The PDK used here is IHP SG13G2 with a modified .lib file: the timing, capacitance and power values were changed, while the .lef, .gds and wire RC files are unchanged. All results below are for the modified .lib, and differ from what the original PDK gives.

===== src/rtl/neuron_ctrl_pkg.sv =====
// Shared types and widths for the output_neuron training controller.
// The state encoding and all datapath widths live here so that the top and the stepper agree.
package neuron_ctrl_pkg;

    localparam int TARGET_FRAC_BITS = 7;
    localparam int X_W              = 10;
    localparam int W_W              = 8;
    localparam int FINAL_W          = 19;
    localparam int ERR_W            = 20;
    localparam int TGT_W            = 4;
    localparam int EPOCH_W          = 4;

    typedef enum logic [2:0] {
        S_IDLE   = 3'd0,
        S_CLEAR  = 3'd1,
        S_FWD    = 3'd2,
        S_EVAL   = 3'd3,
        S_UPDATE = 3'd4,
        S_DONE   = 3'd5
    } state_t;

endpackage


===== src/rtl/weight_step.sv =====
// Combinational saturating up/down stepper for one unsigned 1.7 weight.
// When en is low the weight passes through untouched.
module weight_step
    import neuron_ctrl_pkg::*;
#(
    parameter int STEP = 1
) (
    input  logic [W_W-1:0] w,
    input  logic           dir,
    input  logic           en,
    output logic [W_W-1:0] w_next
);

    typedef logic [W_W:0] wide_t;
    localparam wide_t STEP_WIDE = wide_t'(STEP);

    // dir high steps up and clamps at full scale; dir low steps down and clamps at zero.
    function automatic logic [W_W-1:0] sat_step(input logic [W_W-1:0] w_in, input logic up);
        wide_t sum;
        wide_t w_wide;
        logic [W_W-1:0] res;
        w_wide = {1'b0, w_in};
        if (up) begin
            sum = w_wide + STEP_WIDE;
            res = sum[W_W] ? {W_W{1'b1}} : sum[W_W-1:0];
        end else begin
            sum = w_wide - STEP_WIDE;
            res = (w_wide < STEP_WIDE) ? {W_W{1'b0}} : sum[W_W-1:0];
        end
        return res;
    endfunction

    always_comb begin
        w_next = w;
        if (en) begin
            w_next = sat_step(w, dir);
        end
    end

endmodule


===== src/rtl/neuron_train_ctrl.sv =====
// Training sequencer for the two-input output_neuron: clear, then repeat forward pass,
// error evaluation and sign-based weight update until within tolerance or out of epochs.
module neuron_train_ctrl
    import neuron_ctrl_pkg::*;
#(
    parameter int MAX_EPOCHS = 15,
    parameter int TOL        = 16,
    parameter int STEP       = 1
) (
    input  logic               clk_i,
    input  logic               rst_i,
    input  logic               start_i,
    input  logic [TGT_W-1:0]   target_i,
    input  logic [X_W-1:0]     x0_i,
    input  logic [X_W-1:0]     x1_i,
    input  logic [W_W-1:0]     w0_init_i,
    input  logic [W_W-1:0]     w1_init_i,
    input  logic [FINAL_W-1:0] final_i,
    input  logic               zero_end_check_i,
    output logic               en_o,
    output logic               zero_final_o,
    output logic               zero_loss_o,
    output logic [X_W-1:0]     x0_o,
    output logic [X_W-1:0]     x1_o,
    output logic [W_W-1:0]     w0_o,
    output logic [W_W-1:0]     w1_o,
    output logic [TGT_W-1:0]   target_o,
    output logic               busy_o,
    output logic               done_o,
    output logic               converged_o,
    output logic [EPOCH_W-1:0] epoch_o
);

    localparam logic [ERR_W-1:0]   TOL_MAG   = ERR_W'(TOL);
    localparam logic [EPOCH_W-1:0] EPOCH_MAX = EPOCH_W'(MAX_EPOCHS);

    state_t state_q;
    state_t state_d;

    logic signed [ERR_W-1:0] final_s;
    logic signed [ERR_W-1:0] target_s;
    logic signed [ERR_W-1:0] err;
    logic [ERR_W-1:0]        err_mag;
    logic                    converge;
    logic                    give_up;
    logic [W_W-1:0]          w0_next;
    logic [W_W-1:0]          w1_next;

    function automatic logic [ERR_W-1:0] abs_err(input logic signed [ERR_W-1:0] e);
        logic signed [ERR_W-1:0] neg;
        neg = -e;
        return e[ERR_W-1] ? $unsigned(neg) : $unsigned(e);
    endfunction

    // Both operands are zero-extended into the signed error width, so the subtraction is exact.
    assign final_s  = $signed({{(ERR_W-FINAL_W){1'b0}}, final_i});
    assign target_s = $signed({{(ERR_W-TGT_W-TARGET_FRAC_BITS){1'b0}}, target_o,
                               {TARGET_FRAC_BITS{1'b0}}});
    assign err      = final_s - target_s;
    assign err_mag  = abs_err(err);
    assign converge = zero_end_check_i || (err_mag <= TOL_MAG);
    assign give_up  = (epoch_o == EPOCH_MAX);

    // A negative error means the result is low, so weights step up.
    weight_step #(.STEP(STEP)) u_step_w0 (
        .w      (w0_o),
        .dir    (err[ERR_W-1]),
        .en     (x0_o != '0),
        .w_next (w0_next)
    );

    weight_step #(.STEP(STEP)) u_step_w1 (
        .w      (w1_o),
        .dir    (err[ERR_W-1]),
        .en     (x1_o != '0),
        .w_next (w1_next)
    );

    always_ff @(posedge clk_i) begin
        if (rst_i) begin
            state_q <= S_IDLE;
        end else begin
            state_q <= state_d;
        end
    end

    always_comb begin
        state_d = state_q;
        case (state_q)
            S_IDLE:   if (start_i) state_d = S_CLEAR;
            S_CLEAR:  state_d = S_FWD;
            S_FWD:    state_d = S_EVAL;
            S_EVAL: begin
                if (converge || give_up) begin
                    state_d = S_DONE;
                end else begin
                    state_d = S_UPDATE;
                end
            end
            S_UPDATE: state_d = S_FWD;
            S_DONE:   state_d = S_IDLE;
            default:  state_d = S_IDLE;
        endcase
    end

    always_comb begin
        busy_o       = (state_q != S_IDLE);
        zero_final_o = (state_q == S_CLEAR);
        zero_loss_o  = (state_q == S_CLEAR);
        en_o         = (state_q == S_FWD);
        done_o       = (state_q == S_DONE);
    end

    // Run registers: operands latch on start, weights and epoch advance only when leaving UPDATE.
    always_ff @(posedge clk_i) begin
        if (rst_i) begin
            x0_o        <= '0;
            x1_o        <= '0;
            w0_o        <= '0;
            w1_o        <= '0;
            target_o    <= '0;
            epoch_o     <= '0;
            converged_o <= 1'b0;
        end else begin
            case (state_q)
                S_IDLE: begin
                    if (start_i) begin
                        x0_o        <= x0_i;
                        x1_o        <= x1_i;
                        w0_o        <= w0_init_i;
                        w1_o        <= w1_init_i;
                        target_o    <= target_i;
                        epoch_o     <= '0;
                        converged_o <= 1'b0;
                    end
                end
                S_EVAL: begin
                    if (converge) begin
                        converged_o <= 1'b1;
                    end
                end
                S_UPDATE: begin
                    w0_o    <= w0_next;
                    w1_o    <= w1_next;
                    epoch_o <= epoch_o + 1'b1;
                end
                default: ;
            endcase
        end
    end

endmodule

===== config.mk =====
export PLATFORM = ihp-sg13g2
export DESIGN_NAME = neuron_train_ctrl
export DESIGN_NICKNAME = d
export VERILOG_FILES = /design/src/rtl/neuron_ctrl_pkg.sv /design/src/rtl/weight_step.sv /design/src/rtl/neuron_train_ctrl.sv
export SDC_FILE = /design/constraint.sdc
export NUM_CORES = 1
export LEC_CHECK = 0
export BUFFER_PORTS_ARGS = -buffer_cell sg13g2_buf_4
export CAP_MARGIN = 20
export CORE_MARGIN = 24
export CORE_UTILIZATION = 49
export CTS_CLUSTER_SIZE = 4
export DETAILED_ROUTE_END_ITERATION = 10
export GPL_TIMING_DRIVEN = 0
export LIB_FILES = /design/modified/sg13g2_stdcell_typ_1p20V_25C.lib
export PLACE_DENSITY = 0.76
export RECOVER_POWER = 100
export SKIP_LAST_GASP = 1
export SLEW_MARGIN = 40
export SYNTH_ARGS = -nofsm -noshare
export SYNTH_HDL_FRONTEND = slang
export SYNTH_HIERARCHICAL = 1
export SYNTH_SLANG_ARGS = --single-unit

===== constraint.sdc =====
create_clock -name clk_i -period 2.5 [get_ports clk_i]
set_input_delay 0.75 -clock clk_i [delete_from_list [all_inputs] [get_ports clk_i]]
set_output_delay 0.75 -clock clk_i [all_outputs]
set_load 0.02 [all_outputs]

===== ihp-sg13g2_excerpts/config.mk =====
# Some lines of ihp-sg13g2/config.mk
# The design's config.mk overrides what is set with ?=.
export DONT_USE_CELLS += \
sg13g2_lgcp_1 \
sg13g2_sighold \
sg13g2_slgcp_1 \
sg13g2_dfrbp_2
export IO_PLACER_V ?= Metal2
export IO_PLACER_H ?= Metal3
export MIN_ROUTING_LAYER    ?= Metal2
export MAX_ROUTING_LAYER    ?= Metal5

===== ihp-sg13g2_excerpts/tech.lef =====
# Some lines of ihp-sg13g2/lef/sg13g2_tech.lef
LAYER Metal1
  TYPE ROUTING ;
  DIRECTION HORIZONTAL ;
  PITCH 0.42 ;
  WIDTH 0.16 ;
END Metal1
LAYER Metal2
  TYPE ROUTING ;
  DIRECTION VERTICAL ;
  PITCH 0.48 ;
  WIDTH 0.20 ;
END Metal2
LAYER Metal3
  TYPE ROUTING ;
  DIRECTION HORIZONTAL ;
  PITCH 0.42 ;
  WIDTH 0.20 ;
END Metal3
LAYER Metal4
  TYPE ROUTING ;
  DIRECTION VERTICAL ;
  PITCH 0.48 ;
  WIDTH 0.20 ;
END Metal4
LAYER Metal5
  TYPE ROUTING ;
  DIRECTION HORIZONTAL ;
  PITCH 0.42 ;
  WIDTH 0.20 ;
END Metal5
# Some lines of ihp-sg13g2/lef/sg13g2_stdcell.lef
SITE CoreSite
  CLASS CORE ;
  SIZE 0.48 BY 3.78 ;
END CoreSite

===== ihp-sg13g2_excerpts/setRC.tcl =====
# Some lines of ihp-sg13g2/setRC.tcl
# kohm/um and pF/um, for estimates until the routed wires are extracted.
set_layer_rc -layer Metal2 -resistance 2.53519E-03 -capacitance 1.69121E-04
set_layer_rc -layer Metal3 -resistance 1.54329E-03 -capacitance 1.82832E-04
set_layer_rc -layer Metal4 -resistance 6.31424E-04 -capacitance 1.66454E-04
set_layer_rc -layer Metal5 -resistance 6.84051E-04 -capacitance 8.57431E-05
set_wire_rc -signal -resistance 2.07259E-03 -capacitance 1.73072E-04
set_wire_rc -clock -resistance 2.48603E-03 -capacitance 1.44812E-04

===== ihp-sg13g2_excerpts/modified/cells.lib =====
/* Modified .lib (not the original IHP SG13G2 values) */
/* Excerpt of the modified library that the flow read. It holds, for a selection of cell families,
   the type with the most instances after synthesis of run 1. It also covers part of the worst setup
   path after synthesis of run 1. Some of that path's arcs have their delay table, with only the
   index points near the path's slews and loads. Further tables are examples, with their first few
   index points only. Other cells, attributes and tables are omitted. */
/* /design/modified/sg13g2_stdcell_typ_1p20V_25C.lib (modified) */
library (sg13g2_stdcell_typ_1p20V_25C) {
  delay_model : table_lookup;
  capacitive_load_unit (1,pf);
  leakage_power_unit : "1pW";
  time_unit : "1ns";
  voltage_unit : "1V";
  nom_voltage : 1.2;
  power_lut_template (POWER_7x7ds1) {
    variable_1 : input_transition_time;
    variable_2 : total_output_net_capacitance;
  }
  lu_table_template (TIMING_DELAY_7x7ds1) {
    variable_1 : input_net_transition;
    variable_2 : total_output_net_capacitance;
  }
  power_lut_template (passive_POWER_7x1ds1) {
    variable_1 : input_transition_time;
  }
  cell (sg13g2_a21oi_1) {
    area : 9.072;
    cell_leakage_power : 106.464;
    pin (Y) {
      direction : "output";
      function : "!((A1*A2)+B1)";
    }
    pin (A1) {
      direction : "input";
      capacitance : 0.00265225;
      rise_capacitance : 0.00262761;
      fall_capacitance : 0.00267689;
    }
    pin (A2) {
      direction : "input";
      capacitance : 0.00268355;
      rise_capacitance : 0.00272432;
      fall_capacitance : 0.00264278;
    }
    pin (B1) {
      direction : "input";
      capacitance : 0.0025329;
      rise_capacitance : 0.00259494;
      fall_capacitance : 0.00247086;
    }
  }
  cell (sg13g2_a21oi_2) {
    area : 14.5152;
    pin (Y) {
      direction : "output";
      function : "!((A1*A2)+B1)";
      timing () {
        related_pin : "A1";
        timing_sense : negative_unate;
        timing_type : combinational;
        cell_rise (TIMING_DELAY_7x7ds1) {
          index_1 ("0.0186, 0.0966");
          index_2 ("0.001, 0.0468");
          values ( \
            "0.055496, 0.232076", \
            "0.0874873, 0.274161" \
          );
        }
      }
    }
    pin (A1) {
      direction : "input";
      capacitance : 0.00511548;
      rise_capacitance : 0.00506714;
      fall_capacitance : 0.0051638;
    }
    pin (A2) {
      direction : "input";
      capacitance : 0.00535065;
      rise_capacitance : 0.0054308;
      fall_capacitance : 0.0052705;
    }
    pin (B1) {
      direction : "input";
      capacitance : 0.0049633;
      rise_capacitance : 0.00508785;
      fall_capacitance : 0.00483873;
    }
  }
  cell (sg13g2_and2_1) {
    area : 9.072;
    cell_leakage_power : 116.969;
    pin (X) {
      direction : "output";
      function : "(A*B)";
      timing () {
        related_pin : "A";
        timing_sense : positive_unate;
        timing_type : combinational;
        cell_rise (TIMING_DELAY_7x7ds1) {
          index_1 ("0.0186, 0.0966");
          index_2 ("0.001, 0.0234");
          values ( \
            "0.112706, 0.229639", \
            "0.167428, 0.286017" \
          );
        }
      }
    }
    pin (A) {
      direction : "input";
      capacitance : 0.00231373;
      rise_capacitance : 0.00231538;
      fall_capacitance : 0.00231207;
    }
    pin (B) {
      direction : "input";
      capacitance : 0.00230787;
      rise_capacitance : 0.00235644;
      fall_capacitance : 0.00225929;
    }
  }
  cell (sg13g2_buf_1) {
    area : 7.2576;
    cell_leakage_power : 71.7061;
    pin (X) {
      direction : "output";
      function : "A";
    }
    pin (A) {
      direction : "input";
      capacitance : 0.00255763;
      rise_capacitance : 0.00259078;
      fall_capacitance : 0.00252448;
    }
  }
  cell (sg13g2_buf_2) {
    area : 9.072;
    pin (X) {
      direction : "output";
      function : "A";
      timing () {
        related_pin : "A";
        timing_sense : positive_unate;
        timing_type : combinational;
        cell_rise (TIMING_DELAY_7x7ds1) {
          index_1 ("0.0966, 0.174, 0.3294");
          index_2 ("0.001, 0.0468, 0.078");
          values ( \
            "0.11221, 0.197668, 0.250128", \
            "0.14128, 0.228515, 0.281056", \
            "0.18335, 0.27566, 0.327346" \
          );
        }
      }
    }
    pin (A) {
      direction : "input";
      capacitance : 0.00295976;
      rise_capacitance : 0.00300919;
      fall_capacitance : 0.00291034;
    }
  }
  cell (sg13g2_dfrbpq_1) {
    area : 48.9888;
    cell_leakage_power : 484.99;
    pin (Q) {
      direction : "output";
      function : "IQ";
      timing () {
        related_pin : "CLK";
        timing_sense : non_unate;
        timing_type : rising_edge;
        cell_rise (TIMING_DELAY_7x7ds1) {
          index_1 ("0.0186, 0.0966, 0.174");
          index_2 ("0.001, 0.0234, 0.039");
          values ( \
            "0.193827, 0.274729, 0.328441", \
            "0.240415, 0.32203, 0.375886", \
            "0.272244, 0.35371, 0.407552" \
          );
        }
      }
    }
    pin (CLK) {
      direction : "input";
      capacitance : 0.00271429;
      rise_capacitance : 0.00290996;
      fall_capacitance : 0.002486;
      internal_power () {
        rise_power (passive_POWER_7x1ds1) {
          index_1 ("0.0186, 0.0966");
          values ( \
            "0.00684902, 0.00660951" \
          );
        }
      }
    }
    pin (D) {
      direction : "input";
      capacitance : 0.00139123;
      rise_capacitance : 0.00138134;
      fall_capacitance : 0.00140113;
    }
    pin (RESET_B) {
      direction : "input";
      capacitance : 0.00498493;
      rise_capacitance : 0.00499466;
      fall_capacitance : 0.00497681;
    }
    ff (IQ,IQN) {
      clear : "RESET_B'";
      clocked_on : "CLK";
      next_state : "D";
    }
  }
  cell (sg13g2_inv_1) {
    area : 5.4432;
    cell_leakage_power : 31.5016;
    pin (Y) {
      direction : "output";
      function : "!(A)";
      timing () {
        related_pin : "A";
        timing_sense : negative_unate;
        timing_type : combinational;
        cell_rise (TIMING_DELAY_7x7ds1) {
          index_1 ("0.0186, 0.0966");
          index_2 ("0.001, 0.0234");
          values ( \
            "0.031464, 0.129892", \
            "0.0609451, 0.19489" \
          );
        }
      }
    }
    pin (A) {
      direction : "input";
      capacitance : 0.00263805;
      rise_capacitance : 0.00268566;
      fall_capacitance : 0.00259045;
    }
  }
  cell (sg13g2_mux2_1) {
    area : 18.144;
    cell_leakage_power : 253.729;
    pin (X) {
      direction : "output";
      function : "(!S*A0)+(S*A1)";
      timing () {
        related_pin : "A0";
        timing_sense : positive_unate;
        timing_type : combinational;
        cell_rise (TIMING_DELAY_7x7ds1) {
          index_1 ("0.0966, 0.174, 0.3294");
          index_2 ("0.001, 0.0234");
          values ( \
            "0.13977, 0.226369", \
            "0.169266, 0.256955", \
            "0.211835, 0.301274" \
          );
        }
      }
    }
    pin (A0) {
      direction : "input";
      capacitance : 0.00241908;
      rise_capacitance : 0.00245602;
      fall_capacitance : 0.00238213;
    }
    pin (A1) {
      direction : "input";
      capacitance : 0.00250961;
      rise_capacitance : 0.0025464;
      fall_capacitance : 0.00247282;
    }
    pin (S) {
      direction : "input";
      capacitance : 0.00439377;
      rise_capacitance : 0.00443403;
      fall_capacitance : 0.00435351;
    }
  }
  cell (sg13g2_nand2_1) {
    area : 7.2576;
    cell_leakage_power : 39.8103;
    pin (Y) {
      direction : "output";
      function : "!(A*B)";
      timing () {
        related_pin : "A";
        timing_sense : negative_unate;
        timing_type : combinational;
        cell_fall (TIMING_DELAY_7x7ds1) {
          index_1 ("0.0186, 0.0966");
          index_2 ("0.001, 0.0234");
          values ( \
            "0.0609016, 0.250767", \
            "0.106921, 0.33451" \
          );
        }
      }
      internal_power () {
        related_pin : "B";
        rise_power (POWER_7x7ds1) {
          index_1 ("0.0186, 0.0966, 0.174");
          index_2 ("0.001, 0.0234, 0.039");
          values ( \
            "0.00101662, 0.00109351, 0.00108065", \
            "0.000937114, 0.00102257, 0.00102527", \
            "0.000997746, 0.000990427, 0.00100977" \
          );
        }
      }
    }
    pin (A) {
      direction : "input";
      capacitance : 0.00253962;
      rise_capacitance : 0.00257632;
      fall_capacitance : 0.00250291;
    }
    pin (B) {
      direction : "input";
      capacitance : 0.00262075;
      rise_capacitance : 0.00272451;
      fall_capacitance : 0.00251698;
    }
  }
  cell (sg13g2_nor2_1) {
    area : 7.2576;
    cell_leakage_power : 61.3634;
    pin (Y) {
      direction : "output";
      function : "!(A+B)";
      timing () {
        related_pin : "B";
        timing_sense : negative_unate;
        timing_type : combinational;
        cell_fall (TIMING_DELAY_7x7ds1) {
          index_1 ("0.0186, 0.0966, 0.174");
          index_2 ("0.001, 0.0234");
          values ( \
            "0.0283009, 0.0951254", \
            "0.0557235, 0.154517", \
            "0.0703612, 0.198863" \
          );
        }
      }
      internal_power () {
        related_pin : "B";
        rise_power (POWER_7x7ds1) {
          index_1 ("0.0186, 0.0966");
          index_2 ("0.001, 0.0234, 0.039");
          values ( \
            "0.00133116, 0.00158014, 0.00158163", \
            "0.00128145, 0.00142919, 0.00145036" \
          );
        }
      }
    }
    pin (A) {
      direction : "input";
      capacitance : 0.00389207;
      rise_capacitance : 0.00385559;
      fall_capacitance : 0.00392855;
    }
    pin (B) {
      direction : "input";
      capacitance : 0.0037364;
      rise_capacitance : 0.00383075;
      fall_capacitance : 0.00364204;
    }
  }
  cell (sg13g2_o21ai_1) {
    area : 9.072;
    cell_leakage_power : 107.644;
    pin (Y) {
      direction : "output";
      function : "!((A1+A2)*B1)";
      timing () {
        related_pin : "A1";
        timing_sense : negative_unate;
        timing_type : combinational;
        cell_rise (TIMING_DELAY_7x7ds1) {
          index_1 ("0.0186, 0.0966, 0.174");
          index_2 ("0.001, 0.0234, 0.039");
          values ( \
            "0.0835519, 0.279534, 0.41373", \
            "0.119185, 0.32004, 0.45459", \
            "0.142355, 0.354706, 0.489749" \
          );
        }
      }
    }
    pin (A1) {
      direction : "input";
      capacitance : 0.00313554;
      rise_capacitance : 0.00322169;
      fall_capacitance : 0.0030494;
    }
    pin (A2) {
      direction : "input";
      capacitance : 0.00310676;
      rise_capacitance : 0.00328061;
      fall_capacitance : 0.0029329;
    }
    pin (B1) {
      direction : "input";
      capacitance : 0.00298496;
      rise_capacitance : 0.00306865;
      fall_capacitance : 0.00290127;
    }
  }
  cell (sg13g2_or2_1) {
    area : 9.072;
    cell_leakage_power : 104.554;
    pin (X) {
      direction : "output";
      function : "(A+B)";
      timing () {
        related_pin : "A";
        timing_sense : positive_unate;
        timing_type : combinational;
        cell_rise (TIMING_DELAY_7x7ds1) {
          index_1 ("0.0186, 0.0966");
          index_2 ("0.001, 0.0234");
          values ( \
            "0.081168, 0.176171", \
            "0.134684, 0.23044" \
          );
        }
      }
    }
    pin (A) {
      direction : "input";
      capacitance : 0.00269094;
      rise_capacitance : 0.00268064;
      fall_capacitance : 0.00270123;
    }
    pin (B) {
      direction : "input";
      capacitance : 0.00250386;
      rise_capacitance : 0.00256037;
      fall_capacitance : 0.00244734;
    }
  }
  cell (sg13g2_tiehi) {
    area : 7.2576;
    cell_leakage_power : 36.001;
    pin (L_HI) {
      direction : "output";
      function : "1";
    }
  }
  cell (sg13g2_xnor2_1) {
    area : 14.5152;
    cell_leakage_power : 140.232;
    pin (Y) {
      direction : "output";
      function : "!(A^B)";
      timing () {
        related_pin : "A";
        timing_sense : non_unate;
        timing_type : combinational;
        cell_rise (TIMING_DELAY_7x7ds1) {
          index_1 ("0.0186, 0.0966, 0.174");
          index_2 ("0.001, 0.0234");
          values ( \
            "0.0625555, 0.214377", \
            "0.0942285, 0.25137", \
            "0.113904, 0.283322" \
          );
        }
      }
    }
    pin (A) {
      direction : "input";
      capacitance : 0.00528448;
      rise_capacitance : 0.00531568;
      fall_capacitance : 0.00525328;
    }
    pin (B) {
      direction : "input";
      capacitance : 0.00478301;
      rise_capacitance : 0.00480303;
      fall_capacitance : 0.00476299;
    }
  }
}

(results with the modified .lib)
# Yosys cells after proc, flatten, opt, wreduce, memory -nomap -nowiden
# Index checks and enable logic that the tools add are counted.
[totals]
input_bits = 63
word_cells = 63
reg_bits = 48
[op_classes]
eq_ne = 10
reduce_logical = 14
n_mux = 21
add_sub_neg = 7
n_lt_le_gt_ge = 3
[ops]
columns = ["op", "count"]
rows = [
  ["8-bit two-way mux", 10],
  ["8-bit case mux with 2 select lines", 2],
  ["20-bit by 5-bit less-or-equal comparator with 1-bit output (second input constant)", 1],
  ["20-bit two-way mux", 1],
  ["20-bit negator", 1],
  ["10-bit nonzero test", 2],
  ["19-bit by 11-bit subtractor with 20-bit output", 1],
  ["8-bit by 1-bit adder with 9-bit output (second input constant)", 2],
  ["8-bit by 1-bit less-than comparator with 1-bit output (second input constant)", 2],
  ["8-bit by 1-bit subtractor with 8-bit output (second input constant)", 2],
  ["3-bit case mux with 4 select lines", 1],
  ["3-bit AND reduction", 3],
  ["4-bit case mux with 2 select lines", 1],
  ["3-bit by 2-bit == test with 1-bit output (second input constant)", 2],
  ["3-bit == test (second input constant)", 2],
  ["4-bit by 1-bit adder with 4-bit output (second input constant)", 1],
  ["4-bit == test (second input constant)", 1],
  ["4-bit two-way mux", 1],
  ["2-bit by 1-bit != test with 1-bit output (second input constant)", 2],
  ["2-bit != test (second input constant)", 2],
  ["2-bit AND reduction", 2],
  ["2-bit nonzero test", 2],
  ["3-bit by 1-bit == test with 1-bit output (second input constant)", 1],
  ["3-bit logical NOT", 1],
  ["other kinds (6)", 9],
]

# Depth between registers and ports, before layout
# Gate-level depths: netlist of run 1.
[logic_depth]
ltp_word = 8
ltp_mapped = 13

# Hierarchy
# Netlist of run 1, hierarchy kept.
[by_module_without_submodules]
columns = ["module", "seq_area_each_um2", "n_inst", "cells_per_inst", "area_per_inst_um2"]
rows = [
  ["neuron_train_ctrl", 2351.5, 1, 329, 4976.7],
  ["weight_step", 0.0, 2, 84, 814.7],
]

# Least setup slack after synthesis of run 1
# No wires, ideal clock.
[synth_path]
path_kind = "in2reg"
start = "input port final_i[7]"
end = "register w0_o[4]"
t_arrival_ns = 2.525
required_time_ns = 2.330
path_slack_ns = -0.195
cell_stages = 13
path_buffers = 1
path_cell_list = "nor2b_1 a21oi_2 a21oi_2 a21o_1 and2_1 buf_2 nand2_1 nor3_1 nor3_1 a221oi_1 mux2_1 nor2_1 nor3_1"
[synth_via]
elab_chain_len = 4
[synth_rtl]
columns = ["item", "line", "text"]
rows = [
  ["start: declaration", "neuron_train_ctrl.sv:18", "input logic [FINAL_W-1:0] final_i,"],
  ["19-bit by 11-bit subtractor with 20-bit output", "neuron_train_ctrl.sv:59", "assign err = final_s - target_s;"],
  ["net err[19]", "neuron_train_ctrl.sv:42", "logic signed [ERR_W-1:0] err;"],
  ["8-bit two-way mux", "weight_step.sv:23", "if (up) begin"],
  ["8-bit two-way mux", "weight_step.sv:35", "if (en) begin"],
  ["net w0_next[4]", "neuron_train_ctrl.sv:46", "logic [W_W-1:0] w0_next;"],
  ["8-bit case mux with 2 select lines", "neuron_train_ctrl.sv:125", "case (state_q)"],
  ["end signal: assignment", "neuron_train_ctrl.sv:130", "w0_o <= w0_init_i;"],
  ["end signal: assignment", "neuron_train_ctrl.sv:143", "w0_o <= w0_next;"],
  ["end: declaration", "neuron_train_ctrl.sv:25", "output logic [W_W-1:0] w0_o,"],
]
# The timed path passes the listed nets, and every way through them passes these cells. The select of a mux whose other input is x is not followed.
# A chain may end at the register's enable or synchronous reset.

# Worst setup path in the final report of run 1
[layout_path]
start = "input port final_i[8]"
end = "register converged_o"
[layout_via]
elab_chain_len = 7
[layout_rtl]
columns = ["item", "line", "text"]
rows = [
  ["19-bit by 11-bit subtractor with 20-bit output (*)", "neuron_train_ctrl.sv:59", ""],
  ["20-bit negator", "neuron_train_ctrl.sv:51", "neg = -e;"],
  ["20-bit two-way mux (*)", "neuron_train_ctrl.sv:52", "return e[ERR_W-1] ? $unsigned(neg) : $unsigned(e);"],
  ["20-bit by 5-bit less-or-equal comparator with 1-bit output (*)", "neuron_train_ctrl.sv:61", "assign converge = zero_end_check_i || (err_mag <= TOL_MAG);"],
  ["1-bit logical OR (*)", "neuron_train_ctrl.sv:61", ""],
  ["2-bit != test (no line) (*)", "--", ""],
  ["3-bit AND reduction (no line) (*)", "--", ""],
  ["end signal: assignment", "neuron_train_ctrl.sv:123", "converged_o <= 1'b0;"],
  ["end signal: assignment", "neuron_train_ctrl.sv:134", "converged_o <= 1'b0;"],
  ["end signal: assignment", "neuron_train_ctrl.sv:139", "converged_o <= 1'b1;"],
  ["end: declaration", "neuron_train_ctrl.sv:30", "output logic converged_o,"],
]
# Every way passes the cells marked *; elsewhere a longest branch is shown, timed or not.

# Use of the excerpt's cells after synthesis of run 1
[synth_cell_usage]
columns = ["cell", "count", "area_um2"]
rows = [
  ["nor2_1", 71, 515.3],
  ["nand2_1", 69, 500.8],
  ["a21oi_1", 50, 453.6],
  ["dfrbpq_1", 48, 2351.5],
  ["o21ai_1", 21, 190.5],
  ["inv_1", 21, 114.3],
  ["buf_1", 19, 137.9],
  ["mux2_1", 17, 308.4],
  ["and2_1", 8, 72.6],
  ["or2_1", 8, 72.6],
  ["a21oi_2", 5, 72.6],
  ["xnor2_1", 5, 72.6],
  ["buf_2", 2, 18.1],
  ["tiehi", 1, 7.3],
  ["other types (24)", 152, 1718.1],
  ["total", 497, 6606.1],
]

# Slew, load and delay along the worst setup path after synthesis of run 1
# No wires, ideal clock.
[synth_launch]
path_kind = "in2reg"
port_arrival_ns = 0.7500
[synth_arcs]
columns = ["cell", "pins", "edges", "input_transition_ns", "load_cap_pF", "cell_delay_ns"]
rows = [
  ["nor2b_1", "A to Y", "fall to rise", 0.0000, 0.0100, 0.1058],
  ["a21oi_2", "A2 to Y", "rise to fall", 0.1310, 0.0128, 0.1375],
  ["a21oi_2", "A1 to Y", "fall to rise", 0.0879, 0.0123, 0.1296],
  ["a21o_1", "A1 to X", "rise to rise", 0.1144, 0.0050, 0.1758],
  ["and2_1", "A to X", "rise to rise", 0.0537, 0.0154, 0.2129],
  ["buf_2", "A to X", "rise to rise", 0.1283, 0.0271, 0.1732],
  ["nand2_1", "A to Y", "rise to fall", 0.0822, 0.0072, 0.1600],
  ["nor3_1", "C to Y", "fall to rise", 0.1361, 0.0039, 0.1489],
  ["nor3_1", "B to Y", "rise to fall", 0.1356, 0.0024, 0.0884],
  ["a221oi_1", "C1 to Y", "fall to rise", 0.0908, 0.0025, 0.1277],
  ["mux2_1", "A0 to X", "rise to rise", 0.1532, 0.0038, 0.1724],
  ["nor2_1", "B to Y", "rise to fall", 0.0437, 0.0036, 0.0461],
  ["nor3_1", "C to Y", "fall to rise", 0.0697, 0.0014, 0.0965],
]
[synth_path_end]
t_arrival_ns = 2.5250
required_time_ns = 2.3298
path_slack_ns = -0.1952

(results with the modified .lib)
==> results.yml, run 1 <==
finish:
  nets: 799
  syn_to_final_growth_pct: 39.5
  fin_area_sq_mm: 0.00921
  diodes: 0
  drive_above_1_share_pct: 20.2
timing:
  setup_viol: 13
  worst_slack_ns: -0.298
  post-route-min-period_ns: 2.80
  fmax_ghz: 0.357
  grt_setup_unrepaired: "true"
  final-hold-violation-count: 0
  timing.slew.headroom_pct: 80.8
  drv_fanout: 0
  timing.final.crit_share_pct: 112
  finClkSkew_ns: 0.00847
  worstMarginPinSlew_ns: 0.482
  maxSlewViolCount: 0
min_path:
  holdCritStartpoint: "converged_o$_SDFFE_PP0P_"
  hold_end: "converged_o$_SDFFE_PP0P_"
  hp-class: "flop to flop"
  hold_depth: 2
routing:
  avgRoutedWirePerCell_um: 24.2
  dr.first_iter.drc_count: 369
  ant_nets: 0
  wl_mm: 17.8
  drtPass1Iterations: 4
  via_per_inst: 5.83
  drc: 0
  vias: 4278
job:
  cap_violations: 0
clock_tree:
  h-tree-depth: 3
  cts_tree: "done"
  cts_buffers: 9
  path_clk_slew_ns: 0.06
  root_buffer: "buf_4"
  insertion_delay_ns: 0.30
  cts.sink_count: 48
  cts.path.max_buffers: 2
die:
  fp.dieW_um: 164
  nWellTaps: 0
  start_util_pct: 50.4
  dieArea_sq_mm: 0.0269
  rows: 30
  die_y_um: 164
  io_pins: 113
  core_area_sq_mm: 0.0131
worst_setup_path:
  worst_r2r_path_depth: 14
  worstPathRequired_ns: 2.63
  cp-end-kind: "flop"
  cp-start-kind: "input pin"
  crit_type: "input pin to flop"
  rr_startpoint: "target_o[1]$_SDFFE_PP0P_"
  reg2reg_to: "w0_o[4]$_SDFFE_PP0P_"
  rrSetupSlack_ns: -0.20
  worst-endpoint-arrival_ns: 2.93
  worstPathMaxFanout: 3
logic_synthesis:
  yosysSeqAreaShare_pct: 35.6
  syn_avg_cell_area_sq_um: 13.3
  yosys_warnings: 5
  synth_area_sq_mm: 0.00661
  synth_seq_cells: 48
  synthCells: 497
  synth_cell_type_count: 38
pwr:
  power_leakage_uw: 0.201
  vdd_ir_drop_max_v: 0.00291
  total_power_uw: 1520
  power_density_mw_per_mm2: 165
placed_design:
  dp_hpwl_mm: 14.2
  place_congestion: 0.533
  io_buffers: 111
  place_area_sq_mm: 0.00883
  post-place-ws_ns: -0.808
global_routing:
  grt_start_max_net_pins: 9
  grt_pass1_vias: 4193
  antenna_found_initial: 0
  grt_usage_pct: 8.76
  grt_overflow_total: 0
  grt_pass1_wl_mm: 27.0
run_status:
  status: "finished, violations left"
  failed_checks: "setup timing"
-- logic make-up after synthesis --
| logic type | Yosys count | synth area share, % |
|---|---|---|
| simple gates | 273 | 36.3 |
| buf+inv | 49 | 5.74 |
| other cells | 1 | 0.110 |
| flops | 48 | 35.6 |
| xor+xnor | 7 | 1.54 |
| compound gates | 102 | 16.0 |
| mux | 17 | 4.67 |
-- cell usage after synthesis (all sizes together) --
cell type	number	share of area, %
nor2	73	8.1
nand2	69	7.6
a21oi	55	8.0
dfrbpq	48	36
nor3	35	4.8
buf	26	3.7
inv	23	2.0
o21ai	21	2.9
mux2	17	4.7
nor2b	14	1.9
nor4	14	2.8
a21o	12	2.3
nand3	12	1.6
a221oi	10	2.2
or2	10	1.4
nand2b	9	1.2
and2	8	1.1
nand4	8	1.3
or4	8	1.8
and3	5	0.96
xnor2	5	1.1
a22oi	4	0.66
nand3b	3	0.58
or3	3	0.58
and4	2	0.44
xor2	2	0.44
tiehi	1	0.11
-- sequential cells by signal, indices dropped and copies added, names as in the netlist --
register     cells
state_q          3
target_o         4
w1_o             8
w0_o             8
x0_o            10
x1_o            10
converged_o      1
epoch_o          4
-- cells in the final DEF (no fill, tap or decap), types with 3 or more instances in the layout --
| master | n |
|---|---|
| o21ai_1 | 21 |
| buf_1 | 115 |
| nand3b_1 | 3 |
| nor4_2 | 4 |
| a22oi_1 | 4 |
| tiehi | 48 |
| nand3_1 | 12 |
| nand2b_1 | 7 |
| buf_2 | 8 |
| nor3_2 | 11 |
| a21oi_1 | 47 |
| inv_1 | 19 |
| or2_1 | 8 |
| and3_1 | 5 |
| buf_8 | 6 |
| nor4_1 | 10 |
| or4_1 | 7 |
| nor3_1 | 24 |
| a221oi_1 | 10 |
| a21oi_2 | 8 |
| nand4_1 | 8 |
| or3_1 | 3 |
| inv_4 | 3 |
| dfrbpq_1 | 48 |
| nor2b_1 | 13 |
| nand2_2 | 4 |
| and2_1 | 7 |
| buf_4 | 86 |
| nand2_1 | 65 |
| xnor2_1 | 5 |
| mux2_1 | 17 |
| a21o_1 | 11 |
| nor2_2 | 8 |
| nor2_1 | 65 |
-- worst max-delay path, stage by stage --
cell and delay (ns):
buf_16 0.06, nand2b_1 0.14, a21oi_2 0.17, a21oi_2 0.12, buf_1 0.11, buf_1 0.08, buf_1 0.08, buf_1 0.08
buf_1 0.08, buf_1 0.09, buf_1 0.09, buf_1 0.08, buf_1 0.08, buf_1 0.11, mux2_1 0.19, a22oi_1 0.10
or4_2 0.41, o21ai_1 0.13
-- how the worst max path moves through the flow --
stage,start,endpoint,slack (ns),depth (start not counted)
after CTS,final_i[8],w1_o[4]$_SDFFE_PP0P_,-0.24,14
after floorplan,final_i[9],w0_o[4]$_SDFFE_PP0P_,-0.10,12
after global placement,final_i[8],w1_o[4]$_SDFFE_PP0P_,-0.56,13
final,final_i[8],converged_o$_SDFFE_PP0P_,-0.30,18
after detailed placement,final_i[7],w0_o[4]$_SDFFE_PP0P_,-0.81,15
after global routing,final_i[8],converged_o$_SDFFE_PP0P_,-0.46,18
-- through the flow --
stage / utilization (%) / instances / setup TNS (ns) / hold slack, ns
after floorplan: - / 544 / -0.303 / 0.465
after global placement: 65.4 / 655 / -5.28 / 0.436
after detailed placement: 67.3 / 690 / -7.69 / 0.441
after CTS: 69.7 / 713 / -0.833 / 0.461
after global routing: 70.2 / 734 / -4.49 / 0.471
final: 70.2 / 734 / -2.19 / 0.456
-- final cells by class --
| cell class | count | area [sq um] |
|---|---|---|
| buffer | 26 | 240 |
| multi-input combinational | 399 | 4030 |
| tie | 48 | 348 |
| timing repair buffer | 181 | 1970 |
| inverter | 23 | 143 |
| fill | 671 | 3900 |
| sequential | 48 | 2350 |
| clock buffer | 9 | 131 |
-- routing by layer --
layer   GRT usage, %  vias up  wire, um
Metal5             0        -        14
Metal4         0.102        8       678
Metal3          13.5      163      7590
Metal2          22.4     1906      9510
Metal1             -     2201         -
-- timing repair --
item / CTS / global route
gates resized for setup: 12 / 30
pin swaps: 7 / 25
endpoints found under the setup margin: 16 / 15
setup buffers: 14 / 23
hold buffers: 0 / 0
-- power by group --
group / internal [uW] / switching (uW) / total, uW
sequential: 690 / 37.9 / 728
combinational: 171 / 380 / 551
clock: 69.9 / 170 / 240
total: 931 / 588 / 1520
Power figures use the tool's default switching activity.
==> run 2, diff against run 1 <==
Settings changed: BUFFER_PORTS_ARGS -buffer_cell sg13g2_buf_4 to unset, CORE_UTILIZATION 49 to 55, DONT_BUFFER_PORTS set to 1, PLACE_DENSITY 0.76 to 0.73.
(results with the modified .lib)
==> run 2 against run 1 <==
  * The flow still finishes with violations (setup timing)
  * Worst setup slack improved by 0.16 ns
  * Non-clock buffer count fell by 120
  * Global-route usage increased by 0.17 points
  * First-iteration DRC count down 22%
  * Die area fell by 7.8%
  * Sequential share of layout area up 5.0 points
  * Total power down 5.4%
  * Via count is 10% lower
  * Critical path depth decreased by 5
  * Largest power group unchanged
==> results.yml, run 2 (synthesis gave the netlist of run 1 again) <==
timing:
  timing.slew.headroom_pct: 79.4
  finClkSkew_ns: 0.00785
  worst_slack_ns: -0.142
  tns_ns: -0.389
  post-route-min-period_ns: 2.64
  timing.final.crit_share_pct: 106
  drv_fanout: 0
  worstMarginPinSlew_ns: 0.516
  final-hold-violation-count: 0
  maxSlewViolCount: 0
  setup_viol: 4
  grt_setup_unrepaired: "true"
  fmax_ghz: 0.379
global_routing:
  busiest_layer: "Metal2"
  grt_use_metal3_pct: 13.3
  antenna_found_initial: 0
  grtUsagemetal2_pct: 23.1
  grt_start_max_net_pins: 11
  grt_pass1_wl_mm: 24.8
  grt_usage_pct: 8.92
  grt_pass1_vias: 3662
  use_metal4_pct: 0.521
  grt_overflow_total: 0
clock_tree:
  cts_hold_buf: 0
  cts_tree: "done"
  root_buffer: "buf_4"
  cts.sink_count: 48
  path_clk_slew_ns: 0.06
  cts_buffers: 9
  insertion_delay_ns: 0.29
  h-tree-depth: 3
  cts.path.max_buffers: 2
finish:
  nets: 679
  diodes: 0
  final_common_cell: "buf_1"
  final-seq-area_sq_mm: 0.00236
  syn_to_final_growth_pct: 17.0
  multi_input_area_sq_mm: 0.00401
  fillers: 628
  drive_above_1_share_pct: 11.7
  reg_top3: "x0_o: 10 flops, x1_o: 10 flops"
  layout.cells.most_common_list: "69 x buf_1, 66 x nand2_1, 65 x nor2_1, 49 x a21oi_1, 48 x tiehi"
routing:
  wl_mm: 16.5
  dr.first_iter.drc_count: 286
  drtPass1Iterations: 4
  via_per_inst: 6.25
  vias: 3838
  avgRoutedWirePerCell_um: 26.8
  drc: 0
  ant_nets: 0
pwr:
  vdd_ir_drop_max_v: 0.00212
  total_power_uw: 1440
  power_leakage_uw: 0.183
  power_density_mw_per_mm2: 186
die:
  fp.dieW_um: 158
  die_y_um: 158
  start_util_pct: 57.0
  core_area_sq_mm: 0.0116
  nWellTaps: 0
  io_pins: 113
  dieArea_sq_mm: 0.0248
  rows: 28
min_path:
  hold_end: "target_o[1]$_SDFFE_PP0P_"
  holdCritStartpoint: "target_o[1]$_SDFFE_PP0P_"
  hp-class: "flop to flop"
  hold_depth: 2
worst_setup_path:
  cp-start-kind: "input pin"
  setup.worst_path.start: "final_i[9]"
  cp-end-kind: "flop"
  worstPathMaxFanout: 5
  worst-endpoint-arrival_ns: 2.77
  reg2reg_to: "w1_o[4]$_SDFFE_PP0P_"
  worst_r2r_path_depth: 14
  worstPathRequired_ns: 2.63
  rr_startpoint: "target_o[1]$_SDFFE_PP0P_"
  crit_type: "input pin to flop"
  rrSetupSlack_ns: -0.09
job:
  cap_violations: 0
placed_design:
  io_buffers: 0
  dp_hpwl_mm: 13.3
  place_congestion: 0.517
run_status:
  failed_checks: "setup timing"
  status: "finished, violations left"
[run 2: cell count changes in the layout (fill, tap and decap cells not counted), sizes merged]
| cell | delta |
|---|---|
| buf | -120 |
[run 2: layer usage]
| metal | routed length (um) | part of all wire, % |
|---|---|---|
| Metal2 | 8740 | 53 |
| Metal4 | 757 | 4.6 |
| Metal3 | 6960 | 42 |
| Metal5 | 0 | 0 |
[run 2: area by class of cell]
class                      count  share of cell area, %
multi-input combinational    399                   51.9
sequential                    48                   30.5
buffer                        26                   3.10
tie                           48                   4.51
clock buffer                   9                   1.69
inverter                      23                   1.83
timing repair buffer          61                   6.46
[run 2: repair_timing]
action	in CTS	in global routing
gates resized for setup	9	29
setup buffers	16	9
pin swaps	8	19
cloned	0	0
setup endpoints to repair	15	15
[run 2: worst max path at each step]
| stage | to |
|---|---|
| after global placement | w1_o[4]$_SDFFE_PP0P_ |
| after global routing | w1_o[4]$_SDFFE_PP0P_ |
| after detailed placement | w1_o[4]$_SDFFE_PP0P_ |
| after floorplan | w0_o[4]$_SDFFE_PP0P_ |
| final | w1_o[4]$_SDFFE_PP0P_ |
| after CTS | w1_o[4]$_SDFFE_PP0P_ |
[run 2: worst max-delay path, cell delays in order]
cell,delay (ns)
nand2b_1,0.19
a21oi_2,0.15
a21o_1,0.19
and2_2,0.28
buf_2,0.14
nand2b_1,0.18
buf_2,0.15
buf_2,0.10
nor2_2,0.04
a221oi_1,0.21
mux2_1,0.20
nor2_2,0.06
nor3_2,0.13
[run 2: metrics by stage]
stage / setup slack (ns) / instance area (sq um) / std cells / util (%) / hold WS, ns
floorplan: -0.104 / 6970 / 544 / - / 0.465
global placement: -0.411 / 6970 / 544 / 60.1 / 0.521
detailed placement: -0.610 / 7220 / 579 / 62.3 / 0.525
CTS: -0.0682 / 7510 / 604 / 64.8 / 0.539
global route: -0.231 / 7730 / 614 / 66.7 / 0.556
finish: -0.142 / 7730 / 614 / 66.7 / 0.539
[run 2: power breakdown]
part           switching [uW]  internal [uW]
logic                     312            128
clock network             160           69.9
registers                75.2            691
total                     548            890
==> run 3, diff against run 2 <==
Settings changed: CORE_ASPECT_RATIO set to 1.1.
(results with the modified .lib)
==> run 3 against run 2 <==
  * The run still ends with setup timing unresolved
  * Sequential share of layout area shrank 0.18 points
  * Cell count is the same
  * Routed wire length rose by 3.2%
  * Clock skew up 0.00087 ns
  * Die area about the same
  * Register-to-register slack about the same
  * Critical path depth unchanged
  * Total power increased by 0.73%
  * Non-clock buffer count unchanged
  * Highest routed layer is now Metal5
==> results.yml, run 3 (synthesis gave the netlist of run 1 again) <==
timing:
  final-hold-violation-count: 0
  tns_ns: -0.328
  fmax_ghz: 0.381
  setup_viol: 4
  worstMarginPinSlew_ns: 0.526
  drv_fanout: 0
  finClkSkew_ns: 0.00871
  worst_slack_ns: -0.126
  post-route-min-period_ns: 2.63
  timing.slew.headroom_pct: 79.0
  grt_setup_unrepaired: "true"
  maxSlewViolCount: 0
  fin_worst_hold_slack_ns: 0.537
  timing.final.crit_share_pct: 105
routing:
  wl_mm: 17.0
  drtPass1Iterations: 4
  drc: 0
  ant_nets: 0
  via_per_inst: 6.35
  dr.first_iter.drc_count: 220
  avgRoutedWirePerCell_um: 27.7
  vias: 3896
worst_setup_path:
  path_common_cell: "nor3_2"
  crit_type: "input pin to flop"
  worst_r2r_path_depth: 14
  worstPathMaxFanout: 5
  cp-end-kind: "flop"
  rr_startpoint: "target_o[0]$_SDFFE_PP0P_"
  worstPathRequired_ns: 2.62
  cp-start-kind: "input pin"
  worst_path_largest_cell_delay_ns: 0.29
  path_cells: "nor4_2 > nand2_2 > nor3_2 > and2_2 > buf_2 > buf_8 > nand2_2 > nor3_2 > nor3_2 > a221oi_1 > mux2_1 > nor2_2 > nor3_2"
  worst-endpoint-arrival_ns: 2.75
  slowest_stage: "and2_2"
  setup.worst_path.start: "final_i[15]"
job:
  cap_violations: 0
finish:
  layout.cells.most_common_list: "72 x buf_1, 67 x nor2_1, 64 x nand2_1, 48 x a21oi_1, 48 x tiehi"
  nets: 679
  drive_above_1_share_pct: 12.1
  fin_area_sq_mm: 0.00777
  syn_to_final_growth_pct: 17.7
  diodes: 0
  final_common_cell: "buf_1"
  reg_top3: "x0_o: 10 flops, x1_o: 10 flops"
global_routing:
  grt_pass1_wl_mm: 25.8
  grt_start_max_net_pins: 10
  grt_pass1_vias: 3836
  antenna_found_initial: 0
  grt_usage_pct: 9.05
  grt_overflow_total: 0
placed_design:
  dp_hpwl_mm: 13.6
  io_buffers: 0
  place_area_sq_mm: 0.00723
  place_congestion: 0.518
clock_tree:
  cts.path.max_buffers: 2
  path_clk_slew_ns: 0.06
  cts_hold_buf: 0
  h-tree-depth: 3
  cts_buffers: 9
  insertion_delay_ns: 0.29
  root_buffer: "buf_4"
  cts.sink_count: 48
  cts_tree: "done"
die:
  core_area_sq_mm: 0.0114
  dieArea_sq_mm: 0.0248
  die_y_um: 163
  fp.dieW_um: 152
  io_pins: 113
  rows: 29
  nWellTaps: 0
  start_util_pct: 57.9
pwr:
  vdd_ir_drop_max_v: 0.00315
  power_leakage_uw: 0.175
  power_density_mw_per_mm2: 186
min_path:
  hp-class: "flop to flop"
  holdCritStartpoint: "target_o[1]$_SDFFE_PP0P_"
  hold_depth: 2
run_status:
  status: "finished, violations left"
  failed_checks: "setup timing"
run 3: changes by cell type in the layout (fill, tap and decap cells not counted), moves of 2 or more:
cell,change
nand2_2,+2
nor2b_1,-2
nand2_1,-2
nor4_2,+2
nor4_1,-2
buf_2,-4
buf_1,+3
nor2_2,-2
nor2b_2,+2
nor2_1,+2
run 3: critical path: cells and delay by family:
family,cells,cell delay (ns)
compound gates,1,0.13
buf+inv,2,0.26
mux,1,0.20
simple gates,9,1.40
run 3: layout make-up:
cell class | count | area (sq um)
Sequential cell | 48 | 2360
Buffer | 26 | 240
Multi-Input combinational cell | 399 | 4050
Tie cell | 48 | 348
Clock buffer | 9 | 131
Fill cell | 590 | 3650
Inverter | 23 | 142
Timing Repair Buffer | 61 | 508
run 3: path summary, 6_finish.rpt:
kind	end	slack, ns
min	target_o[1]$_SDFFE_PP0P_	0.54
max reg2reg	w0_o[4]$_SDFFE_PP0P_	-0.10
min reg2reg	target_o[1]$_SDFFE_PP0P_	0.54
max	w0_o[4]$_SDFFE_PP0P_	-0.13
run 3: repair_timing:
item,CTS,global route
setup endpoints to repair,15,15
setup buffers,16,10
pin swaps,8,19
gates resized for setup,11,33
run 3: per-stage QoR:
stage	instances	worst slack [ns]	power, uW	utilization (%)
2_1_floorplan	544	-0.104	1050	-
3_5_place_dp	580	-0.634	1180	63.3
5_1_grt	614	-0.299	1540	68.1
3_3_place_gp	544	-0.419	1140	61.0
4_1_cts	605	-0.0391	1430	66.0
6_report	614	-0.126	1450	68.1
run 3: routing by layer:
layer	vias up	routed length, um	GRT usage (%)
Metal3	158	6760	12.8
Metal5	-	9	0
Metal1	1957	-	-
Metal4	2	874	0.481
Metal2	1779	9340	24.5
run 3: report_power, final:
group          internal [uW]  switching (uW)  total, uW
Clock                   70.0             166        236
Combinational            129             315        444
Sequential               691            76.7        768
